$ cat config.mk
export PLATFORM = asap7
export DESIGN_NAME = sign_narrow
export DESIGN_NICKNAME = d
export VERILOG_FILES = /design/src/rtl/sign_narrow.sv
export SDC_FILE = /design/constraint.sdc
export NUM_CORES = 1
export LEC_CHECK = 0
export BUFFER_PORTS_ARGS = -buffer_cell BUFx2_ASAP7_75t_R
export CAP_MARGIN = 25
export CORE_MARGIN = 0.75
export CORE_UTILIZATION = 40
export CORNER = TC
export CTS_CLUSTER_DIAMETER = 15
export CTS_CLUSTER_SIZE = 8
export DETAILED_ROUTE_END_ITERATION = 7
export PLACE_DENSITY = 0.7
export RECOVER_POWER = 100
export SYNTH_ARGS = -nofsm -noshare
export SYNTH_HDL_FRONTEND = slang
export SYNTH_SLANG_ARGS = --single-unit
$ cat constraint.sdc
# times in ps, capacitances in fF
create_clock -name clk -period 630 [get_ports clk]
set_input_delay 63 -clock clk [delete_from_list [all_inputs] [get_ports clk]]
set_output_delay 63 -clock clk [all_outputs]
set_load 1 [all_outputs]
$ cat src/rtl/sign_narrow.sv
// sign_narrow: finds the minimum signed width of a two's-complement word.
// The word is scanned one bit per cycle, starting just below the MSB.
// The value is then narrowed to OUT_W bits, saturating when it does not fit.
// Valid/ready handshakes on both sides; only one word is in flight at a time.
module sign_narrow #(
  parameter int IN_W  = 8,
  parameter int OUT_W = 4,
  parameter int WW    = $clog2(IN_W) + 1
) (
  input  logic             clk,
  input  logic             rst_n,
  input  logic             in_valid,
  output logic             in_ready,
  input  logic [IN_W-1:0]  in_data,
  output logic             out_valid,
  input  logic             out_ready,
  output logic [OUT_W-1:0] out_data,
  output logic             out_fits,
  output logic [WW-1:0]    out_width,
  output logic [7:0]       sat_cnt
);

  // The scan pointer only ever indexes bits IN_W-2 down to 0.
  localparam int PW = $clog2(IN_W);

  // Saturation codes. For OUT_W = 1 these reduce to 0 and 1 (i.e. 0 and -1).
  localparam logic [OUT_W-1:0] MIN_NEG = OUT_W'(1) << (OUT_W - 1);
  localparam logic [OUT_W-1:0] MAX_POS = ~MIN_NEG;

  typedef enum logic [1:0] {
    IDLE = 2'd0,
    SCAN = 2'd1,
    DONE = 2'd2
  } state_t;

  state_t            state_reg, state_next;
  logic [IN_W-1:0]   word_reg, word_next;
  logic              sign_reg, sign_next;
  logic [PW-1:0]     ptr_reg, ptr_next;
  logic              valid_reg, valid_next;
  logic [OUT_W-1:0]  data_reg, data_next;
  logic              fits_reg, fits_next;
  logic [WW-1:0]     width_reg, width_next;
  logic [7:0]        sat_reg, sat_next;

  // Per-bit "differs from the sign bit" flags of the latched word.
  logic [IN_W-1:0]   diff;

  genvar gi;
  generate
    for (gi = 0; gi < IN_W; gi++) begin : g_diff
      assign diff[gi] = word_reg[gi] ^ sign_reg;
    end
  endgenerate

  // Scan step decode: the bit at ptr either ends the scan or the pointer moves down.
  logic              hit;
  logic              last;
  logic [WW-1:0]     min_width;
  logic              width_fits;
  logic [OUT_W-1:0]  narrowed;

  assign hit        = diff[ptr_reg];
  assign last       = (ptr_reg == '0);
  // A mismatch at bit i means bits IN_W-1..i+1 are redundant copies of the sign,
  // so the value needs bits i..0 plus one sign bit: i+2 bits in total.
  assign min_width  = hit ? (WW'(ptr_reg) + WW'(2)) : WW'(1);
  assign width_fits = (min_width <= WW'(OUT_W));
  assign narrowed   = width_fits ? word_reg[OUT_W-1:0]
                                 : (sign_reg ? MIN_NEG : MAX_POS);

  // Next-state and next-register logic for the IDLE/SCAN/DONE sequence.
  always_comb begin
    state_next = state_reg;
    word_next  = word_reg;
    sign_next  = sign_reg;
    ptr_next   = ptr_reg;
    valid_next = valid_reg;
    data_next  = data_reg;
    fits_next  = fits_reg;
    width_next = width_reg;
    sat_next   = sat_reg;

    case (state_reg)
      IDLE: begin
        if (in_valid) begin
          word_next  = in_data;
          sign_next  = in_data[IN_W-1];
          ptr_next   = PW'(IN_W - 2);
          state_next = SCAN;
        end
      end

      SCAN: begin
        if (hit || last) begin
          state_next = DONE;
          valid_next = 1'b1;
          width_next = min_width;
          fits_next  = width_fits;
          data_next  = narrowed;
        end else begin
          ptr_next = ptr_reg - PW'(1);
        end
      end

      DONE: begin
        if (out_ready) begin
          state_next = IDLE;
          valid_next = 1'b0;
          if (!fits_reg) begin
            sat_next = sat_reg + 8'd1;
          end
        end
      end

      default: begin
        state_next = IDLE;
        valid_next = 1'b0;
      end
    endcase
  end

  // State and result registers; a low rst_n abandons any word in flight.
  always_ff @(posedge clk) begin
    if (!rst_n) begin
      state_reg <= IDLE;
      word_reg  <= '0;
      sign_reg  <= 1'b0;
      ptr_reg   <= '0;
      valid_reg <= 1'b0;
      data_reg  <= '0;
      fits_reg  <= 1'b0;
      width_reg <= '0;
      sat_reg   <= '0;
    end else begin
      state_reg <= state_next;
      word_reg  <= word_next;
      sign_reg  <= sign_next;
      ptr_reg   <= ptr_next;
      valid_reg <= valid_next;
      data_reg  <= data_next;
      fits_reg  <= fits_next;
      width_reg <= width_next;
      sat_reg   <= sat_next;
    end
  end

  // Accept only when idle and out of reset, so reset never swallows a word.
  assign in_ready  = rst_n && (state_reg == IDLE);
  assign out_valid = valid_reg;
  assign out_data  = data_reg;
  assign out_fits  = fits_reg;
  assign out_width = width_reg;
  assign sat_cnt   = sat_reg;

endmodule

==> out/metrics.yaml, run 1 <==
synth:
  syn_nets: 199
  ys_types: 34
  ys_async_sr_fraction_pct: 0
  synth_warnings: 1
  synth_area_um2: 24.42
  synth_cells: 187
  seq_area_frac_synth_pct: 37.01
  synth.avg_cell_area_um2: 0.1306
  synth_ff_type: "DFFHQNx1"
  synth-seq-cells: 31
die:
  dieArea_um2: 86.73
  dieHeight_um: 9.313
  io_pins: 31
  start_util_pct: 41.54
  row_count: 28
  coreArea_um2: 58.79
  fp.dieW_um: 9.313
sta:
  min_period_ps: 384.7
  max_freq_mhz: 2599
  hold_viol_final: 0
  drv_slew: 0
  worstMarginPinSlew_ps: 117.7
  period_share_pct: 61.07
  slew_headroom_pct: 63.23
  setup_viol: 0
  rsz0062_at_grt: "false"
  finalSetupTns_ps: 0
  fin_worst_skew_ps: 4.607
cells_and_area:
  syn2layout_area_growth_pct: 14.92
  fillers: 314
  layout_commonest_cell: "BUFx2"
  drive_gt1_share_pct: 41.20
  utilization_pct: 47.74
  diodes: 0
  final_nets: 227
  layout_common_cells: "35 x BUFx2, 31 x DFFHQNx1, 27 x INVx1"
  final_area_um2: 28.07
global_route:
  first_global_vias: 1618
  grt-ovfl-total: 0
  track_usage_pct: 6.307
  grt_max_degree: 34
  grt_first_pass_wirelength_um: 705
worst_setup_path:
  setup.worst_path.start_class: "flop"
  crit_type: "flop to flop"
  crit_required_ps: 679
  cp.arrival_ps: 433
  worstPathMaxFanout: 14
  cp-end-kind: "flop"
clocking:
  clk_pin_slew_ps: 31
  cts.sinks: 31
  cts_buffers: 5
  cts_buffer_depth: 2
  htree_levels: 2
  tritoncts: "done"
  postCtsResizedCells: 0
  clk_latency_ps: 51
  root_buffer: "BUFx2"
  hold_buffers: 0
  cts_setup_buffers: 0
placement:
  io_buffer_count: 30
  dpl-instance-area_um2: 27.31
  dp_hpwl_um: 308.7
  routabilityCongestion: 0.4906
run_status:
  status: "finished clean"
route:
  route.detailed.drc: 0
  drt_pass1_iterations: 3
  wl_per_cell_um: 1.518
  finalWirelength_um: 413
  ant_nets: 0
  routed_via_density: 6.158
  vias: 1675
  initialDrtViolationCount: 61
power_and_ir_drop:
  ir_worst_vdd_v: 0.0009945
  p_leak_nw: 23.89
  power_density_nw_per_um2: 5435
worst_hold_path:
  hold_class: "input pin to flop"
run:
  drv_cap: 0
## cells in the mapped netlist, types with 2 or more instances
master / number / area [um^2]
NOR2x1: 2 / 0.1750
XNOR2x2: 4 / 0.6415
NAND2x1: 20 / 1.750
AO32x1: 6 / 0.6998
AND4x1: 2 / 0.2041
DFFHQNx1: 31 / 9.040
BUFx6f: 3 / 0.4374
OR4x1: 2 / 0.2041
OR3x1: 6 / 0.5249
OA21x2: 4 / 0.4082
AOI21x1: 3 / 0.3499
AO21x1: 8 / 0.6998
OR2x2: 5 / 0.4374
AOI221x1: 3 / 0.6124
INVx1: 27 / 1.181
AND2x2: 13 / 1.137
AOI211x1: 2 / 0.3499
AND3x1: 12 / 1.050
BUFx2: 4 / 0.2916
OA211x2: 14 / 1.633
OA31x2: 2 / 0.4374
OA221x2: 2 / 0.4666
## logic make-up after synthesis
| group | synth area share (%) |
|---|---|
| buffers and inverters | 9.015 |
| flip-flops | 37.01 |
| XOR/XNOR | 4.000 |
| AND/OR/NAND/NOR | 24.42 |
| AO/OA/AOI/OAI | 25.55 |
## power by group
part	internal, W	total [W]	switching, W
sequential	0.0000652	0.0000719	0.00000661
clock	0.0000182	0.0000390	0.0000208
combinational	0.0000208	0.0000417	0.0000209
## routing by layer
metal / vias to the layer above / wire length (um) / GRT usage, %
M4: 23 / 31 / 2.346
M7: - / 0 / 0
M2: 869 / 169 / 13.82
M5: 0 / 18 / 2.752
M6: 0 / 0 / 0
M1: 702 / - / -
M3: 81 / 194 / 11.98
## final cells by class
| class | count | area, um^2 | share of cell area [%] |
|---|---|---|---|
| well taps | 56 | 1.633 | 5.818 |
| multi-input cells | 119 | 13.18 | 46.96 |
| clock inverters | 1 | 0.07290 | 0.2597 |
| inverters | 28 | 1.268 | 4.519 |
| clock buffers | 7 | 0.6853 | 2.442 |
| flip-flops and latches | 31 | 9.040 | 32.21 |
| repair buffers | 30 | 2.187 | 7.792 |
## critical path: stages, from the launching register on
cell and delay [ps]:
DFFHQNx1 104, INVx1 47, OA211x2 42, OA211x2 38, OR4x2 54, AO21x1 51
AO32x1 43
## stage by stage
step,instances,total power [W],hold slack [ps],setup slack (ps)
2_1_floorplan,187,0.0001111,58.70,325.3
3_3_place_gp,264,0.0001162,63.67,254.2
3_5_place_dp,264,0.0001161,61.50,250.7
4_1_cts,272,0.0001534,38.62,246.4
5_1_grt,272,0.0001578,36.01,230.9
6_report,272,0.0001526,39.47,245.3
## path summary, 6_finish.rpt
| check | endpoint | slack [ps] | depth (start not counted) | start |
|---|---|---|---|---|
| worst max register to register | out_data[0] | 245 | 6 | ptr_reg[1] |
| worst min register to register | out_width[0] | 63 | 1 | out_width[0] |
| worst max-delay path | out_data[0] | 245 | 6 | ptr_reg[1] |
| worst min-delay path | word_reg[2] | 39 | 2 | in_data[2] |
(Power assumes the default switching activity.)
==> inputs of run 2 (changes only) <==
- ABC_AREA: not set -> 1
- PLACE_DENSITY: 0.7 -> 0.72
- clock period: 630 -> 340 ps (I/O delays scaled with it)
==> out/metrics.yaml, run 2 <==
run_status:
  status: "finished clean"
die:
  dieHeight_um: 9.880  # +6.1%
  dieArea_um2: 97.61  # +13%
  row_count: 30  # +7.1%
  fp.dieW_um: 9.880  # +6.1%
  coreArea_um2: 67.80  # +15%
  io_pins: 31  # unchanged
  start_util_pct: 41.44  # -0.10 points
sta:
  rsz0062_at_grt: "false"
  worstMarginPinSlew_ps: 86.29  # -31.37 ps
  drv_slew: 0  # unchanged
  fin_worst_skew_ps: 4.321  # -0.2863 ps
  setup_viol: 0  # unchanged
  period_share_pct: 94.17  # +33 points
  slew_headroom_pct: 73.03  # +9.8 points
  min_period_ps: 320.2  # -64.53 ps
  setup_ws_ps: 19.81  # -225.5 ps
  hold_viol_final: 0  # unchanged
  finalSetupTns_ps: 0  # unchanged
  max_freq_mhz: 3123  # +20%
placement:
  dp_cells: 330  # +25%
  dp_hpwl_um: 359.9  # +17%
  pre_cts_slack_ps: 25.23  # -225.4 ps
  routabilityCongestion: 0.5185  # +5.7%
  io_buffer_count: 30  # unchanged
  dpl-instance-area_um2: 31.68  # +16%
cells_and_area:
  final_nets: 289  # +27%
  syn2layout_area_growth_pct: 14.94  # about the same
  diodes: 0  # unchanged
  final_cell_count_no_fill: 337  # +24%
  layout_common_cells: "46 x INVx1, 36 x BUFx2, 31 x DFFHQNx1"
  final_area_um2: 32.29  # +15%
  layout_commonest_cell: "INVx1"
  drive_gt1_share_pct: 29.24  # -12 points
global_route:
  first_global_vias: 1849  # +14%
  grt_max_degree: 21  # -38%
  grt_first_pass_wirelength_um: 774  # +9.8%
  track_usage_pct: 6.028  # -0.28 points
  grt-ovfl-total: 0  # unchanged
synth:
  synth_top_area_cell: "DFFHQNx1"
  ys_types: 28  # -18%
  synthMostInstantiatedCell: "INVx1"
  synth_cells: 243  # +30%
  seq_area_frac_synth_pct: 32.17  # -4.8 points
  ys_top_cells_by_count: "46 x INVx1, 31 x DFFHQNx1, 27 x NAND2x1"
  synth_area_um2: 28.10  # +15%
  synth_top_area_share_pct: 32.17  # -4.8 points
  synth_ff_type: "DFFHQNx1"
  synth-seq-cells: 31  # unchanged
  ys_top_cells_by_area: "DFFHQNx1 32%, AOI21x1 10%, OAI21x1 9.1%"
  syn_nets: 255  # +28%
  synth.avg_cell_area_um2: 0.1156  # -11%
  synth_warnings: 1  # unchanged
  ys_async_sr_fraction_pct: 0  # unchanged
clocking:
  postCtsResizedCells: 0  # unchanged
  cts.sinks: 31  # unchanged
  root_buffer: "BUFx2"
  clk_latency_ps: 51  # about the same
  cts_setup_buffers: 0  # unchanged
  htree_levels: 2  # unchanged
  clk_pin_slew_ps: 30  # about the same
  tritoncts: "done"
  cts_buffer_depth: 2  # unchanged
  hold_buffers: 0  # unchanged
  cts_buffers: 5  # unchanged
route:
  route.detailed.drc: 0  # unchanged
  finalWirelength_um: 440  # +6.5%
  vias: 1911  # +14%
  routed_via_density: 5.671  # -7.9%
  wl_m4_um: 30  # -3.2%
  drt_pass1_iterations: 2  # -1
  drt-m2-wl_um: 199  # +18%
  ant_nets: 0  # unchanged
  wl_per_cell_um: 1.306  # -14%
  initialDrtViolationCount: 49  # -20%
  m3_length_um: 198  # +2.1%
worst_setup_path:
  crit_required_ps: 377  # -301 ps
  cp.arrival_ps: 357  # -76 ps
  crit_type: "flop to flop"
  cp-end-kind: "flop"
  worstPathMaxFanout: 13  # -1
  timing.rr.end: "out_data[0]"
  r2r-start: "ptr_reg[0]"
  regToRegSetupSlack_ps: 20  # -225 ps
  setup.worst_path.start_class: "flop"
  reg2reg_depth: 10  # +4
worst_hold_path:
  hold_path_end: "state_reg[1]"
  min_path_cells: 3  # +1
  worstHoldStart: "out_ready"
  hold_class: "input pin to flop"
run:
  drv_cap: 0  # unchanged
power_and_ir_drop:
  p_leak_nw: 27.47  # +15%
  finalPower_w: 0.0002933  # +92%
  power_density_nw_per_um2: 9083  # +67%
  ir_worst_vdd_v: 0.002367  # +140%
run 2: cell count changes after synthesis, moves of 5 or more:
| cell | change |
|---|---|
| AO32x1 | -6 |
| AOI21x1 | +22 |
| INVx1 | +19 |
| NAND2x1 | +7 |
| NOR2x1 | +23 |
| OA211x2 | -8 |
| OAI21x1 | +21 |
| OR3x1 | -5 |
run 2: how the worst max path moves through the flow:
stage                startpoint           to  slack, ps
floorplan           word_reg[7]   ptr_reg[2]         48
global placement     ptr_reg[0]   ptr_reg[1]         30
detailed placement   ptr_reg[0]  out_data[1]         25
CTS                  ptr_reg[0]  out_data[1]         24
global route         ptr_reg[0]  out_data[1]          6
finish               ptr_reg[0]  out_data[0]         20
run 2: area by class of cell:
class / instances / area (um^2)
fillers: 379 / 35.50
inverters: 49 / 2.231
multi-input cells: 152 / 15.66
flip-flops and latches: 31 / 9.040
well taps: 60 / 1.750
clock buffers: 7 / 0.6853
repair buffers: 38 / 2.931
run 2: logic make-up after synthesis:
logic type             Yosys count  synth area share, %
XOR/XNOR                         4                2.283
buffers and inverters           60                11.88
flip-flops                      31                32.17
AO/OA/AOI/OAI                   65                26.36
AND/OR/NAND/NOR                 83                27.30
run 2: through the flow:
step | util [%] | hold WS (ps)
finish | 47.63 | 17.74
global placement | 46.73 | 52.96
global route | 47.63 | 14.34
floorplan | - | 51.38
CTS | 47.74 | 16.40
detailed placement | 46.73 | 53.42
run 2: layer usage:
layer | up-vias | GRT usage, % | share of wire, %
M1 | 823 | - | -
M2 | 991 | 14.10 | 45
M3 | 81 | 11.53 | 45
M4 | 16 | 1.779 | 6.8
M5 | 0 | 1.901 | 2.5
M6 | 0 | 0 | 0
M7 | - | 0 | 0
run 2: report_power, final:
group          internal, W  switching (W)  total [W]
logic            0.0000382      0.0000573  0.0000955
clock network    0.0000326      0.0000362  0.0000688
registers         0.000120     0.00000869   0.000129
run 2: critical path, cell delays in order, from the launching register on:
cell      delay, ps
DFFHQNx1         63
BUFx3            39
NOR2x1           26
OAI21x1          18
AOI21x1          14
OAI21x1          15
NAND2x1          21
AOI21x1          42
BUFx3            36
OAI21x1          13
AOI21x1          16
==> inputs of run 3 (changes only) <==
- ABC_AREA: 1 -> 0
- PLACE_DENSITY: 0.72 -> 0.73
==> out/metrics.yaml, run 3 (synthesis results as in run 1) <==
run_status:
  status: "finished clean"
worst_setup_path:
  crit_type: "flop to flop"
  worstPathMaxFanout: 10  # -3
  critPathCapture: "out_width[3]"
  cp-end-kind: "flop"
  setup.worst_path.start_class: "flop"
  startpoint: "ptr_reg[1]"
  reg2reg_depth: 7  # -3
  crit_required_ps: 388  # +10 ps
  timing.rr.end: "out_width[3]"
  cp.arrival_ps: 377  # +19 ps
  regToRegSetupSlack_ps: 11  # -9 ps
  r2r-start: "ptr_reg[1]"
sta:
  setup_viol: 0  # unchanged
  finalSetupTns_ps: 0  # unchanged
  worstMarginPinSlew_ps: 116.5  # +30.18 ps
  hold_viol_final: 0  # unchanged
  min_period_ps: 329.0  # +8.807 ps
  slew_headroom_pct: 63.60  # -9.4 points
  fin_worst_skew_ps: 4.500  # +0.1794 ps
  period_share_pct: 96.76  # +2.6 points
  max_freq_mhz: 3040  # -2.7%
  rsz0062_at_grt: "false"
  drv_slew: 0  # unchanged
cells_and_area:
  drive_gt1_share_pct: 43.56  # +14 points
  final-seq-area_um2: 9.040  # unchanged
  syn2layout_area_growth_pct: 17.97
  layout_common_cells: "38 x BUFx2, 31 x DFFHQNx1, 27 x INVx1"
  layout_commonest_cell: "BUFx2"
  fillers: 323  # -15%
  multi_input_area_um2: 13.18  # -16%
  final_nets: 236  # -18%
  diodes: 0  # unchanged
die:
  dieHeight_um: 9.313  # -5.7%
  coreArea_um2: 58.79  # -13%
  fp.dieW_um: 9.313  # -5.7%
  dieArea_um2: 86.73  # -11%
  io_pins: 31  # unchanged
  row_count: 28  # -6.7%
  start_util_pct: 41.54  # +0.10 points
clocking:
  postCtsResizedCells: 0  # unchanged
  clk_pin_slew_ps: 31  # about the same
  cts_buffers: 5  # unchanged
  cts_buffer_depth: 2  # unchanged
  cts.sinks: 31  # unchanged
  hold_buffers: 0  # unchanged
  clk_latency_ps: 51  # about the same
  cts_setup_buffers: 0  # unchanged
  htree_levels: 2  # unchanged
  tritoncts: "done"
  root_buffer: "BUFx2"
global_route:
  grt-ovfl-total: 0  # unchanged
  track_usage_pct: 6.323  # +0.30 points
  grt_first_pass_wirelength_um: 715  # -7.6%
  first_global_vias: 1737  # -6.1%
  grt_max_degree: 34  # +62%
worst_hold_path:
  min_path_cells: 2  # -1
  hold_class: "input pin to flop"
power_and_ir_drop:
  power_density_nw_per_um2: 9996  # +10%
  p_switching_w: 0.00009033  # -12%
  p_clk_share_pct: 24.9  # +1.5 points
  pwr-share-seq_pct: 44.8  # +0.8 points
  ir_worst_vdd_v: 0.001751  # -26%
  combPwrFrac_pct: 30.2  # -2.3 points
  internal_power_w: 0.0001976  # +3.4%
  p_leak_nw: 25.00  # -9.0%
  finalPower_w: 0.0002880  # -1.8%
  p_sw_share_pct: 31.37  # -3.5 points
route:
  drt-m2-wl_um: 165  # -17%
  vias: 1790  # -6.3%
  drt_pass1_iterations: 2  # unchanged
  finalWirelength_um: 416  # -5.5%
  route.detailed.drc: 0  # unchanged
  wl_per_cell_um: 1.480  # +13%
  wl_m4_um: 36  # +20%
  m3_length_um: 198  # unchanged
  ant_nets: 0  # unchanged
  routed_via_density: 6.370  # +12%
  initialDrtViolationCount: 31  # -37%
placement:
  dp_hpwl_um: 312.1  # -13%
  routabilityCongestion: 0.5206  # +0.41%
  io_buffer_count: 30  # unchanged
run:
  drv_cap: 0  # unchanged
-- run 3: how the worst min path moves through the flow --
| stage | startpoint | to | slack (ps) |
|---|---|---|---|
| after floorplan | out_ready | state_reg[1] | 49 |
| after global placement | out_width[0] | out_width[0] | 62 |
| after global routing | in_data[1] | word_reg[1] | 5 |
| after detailed placement | out_width[0] | out_width[0] | 62 |
| after CTS | in_data[0] | word_reg[0] | 9 |
| final | in_data[0] | word_reg[0] | 10 |
-- run 3: area by class of cell --
| type | count | area share, % |
|---|---|---|
| repair buffers | 39 | 10.17 |
| clock inverters | 1 | 0.2530 |
| well taps | 56 | 5.668 |
| multi-input cells | 119 | 45.75 |
| inverters | 28 | 4.403 |
| flip-flops and latches | 31 | 31.38 |
| clock buffers | 7 | 2.379 |
-- run 3: metrics by stage --
stage	area [um^2]	instances	util [%]	hold slack (ps)	setup slack (ps)
floorplan	24.42	187	-	49.37	35.33
global placement	28.10	273	47.79	62.27	23.15
detailed placement	28.10	273	47.79	61.83	18.75
CTS	28.85	281	49.08	8.649	12.92
global route	28.81	281	49.01	5.440	4.929
finish	28.81	281	49.01	9.986	11.00
-- run 3: worst max-delay path: stages (launching register included) --
cell and delay (ps):
DFFHQNx1 72, BUFx3 37, NAND2x1 13, AO211x2 25, OA211x2 40, OR4x2 43
AO21x1 47, AO32x1 43
-- run 3: per-layer routing --
metal / track usage, % / part of all wire, % / up-vias
M1: - / - / 721
M2: 13.39 / 40 / 940
M3: 12.63 / 48 / 105
M4: 2.159 / 8.7 / 24
M5: 2.654 / 3.6 / 0
M6: 0 / 0 / 0
M7: 0 / 0 / -
-- run 3: power groups by stage --
| stage | clock (W) | combinational [W] | sequential (W) |
|---|---|---|---|
| floorplan | 0 | 0.0000732 | 0.000133 |
| global placement | 0 | 0.0000876 | 0.000134 |
| detailed placement | 0 | 0.0000876 | 0.000134 |
| CTS | 0.0000729 | 0.0000880 | 0.000129 |
| global route | 0.0000765 | 0.0000918 | 0.000130 |
| finish | 0.0000718 | 0.0000870 | 0.000129 |
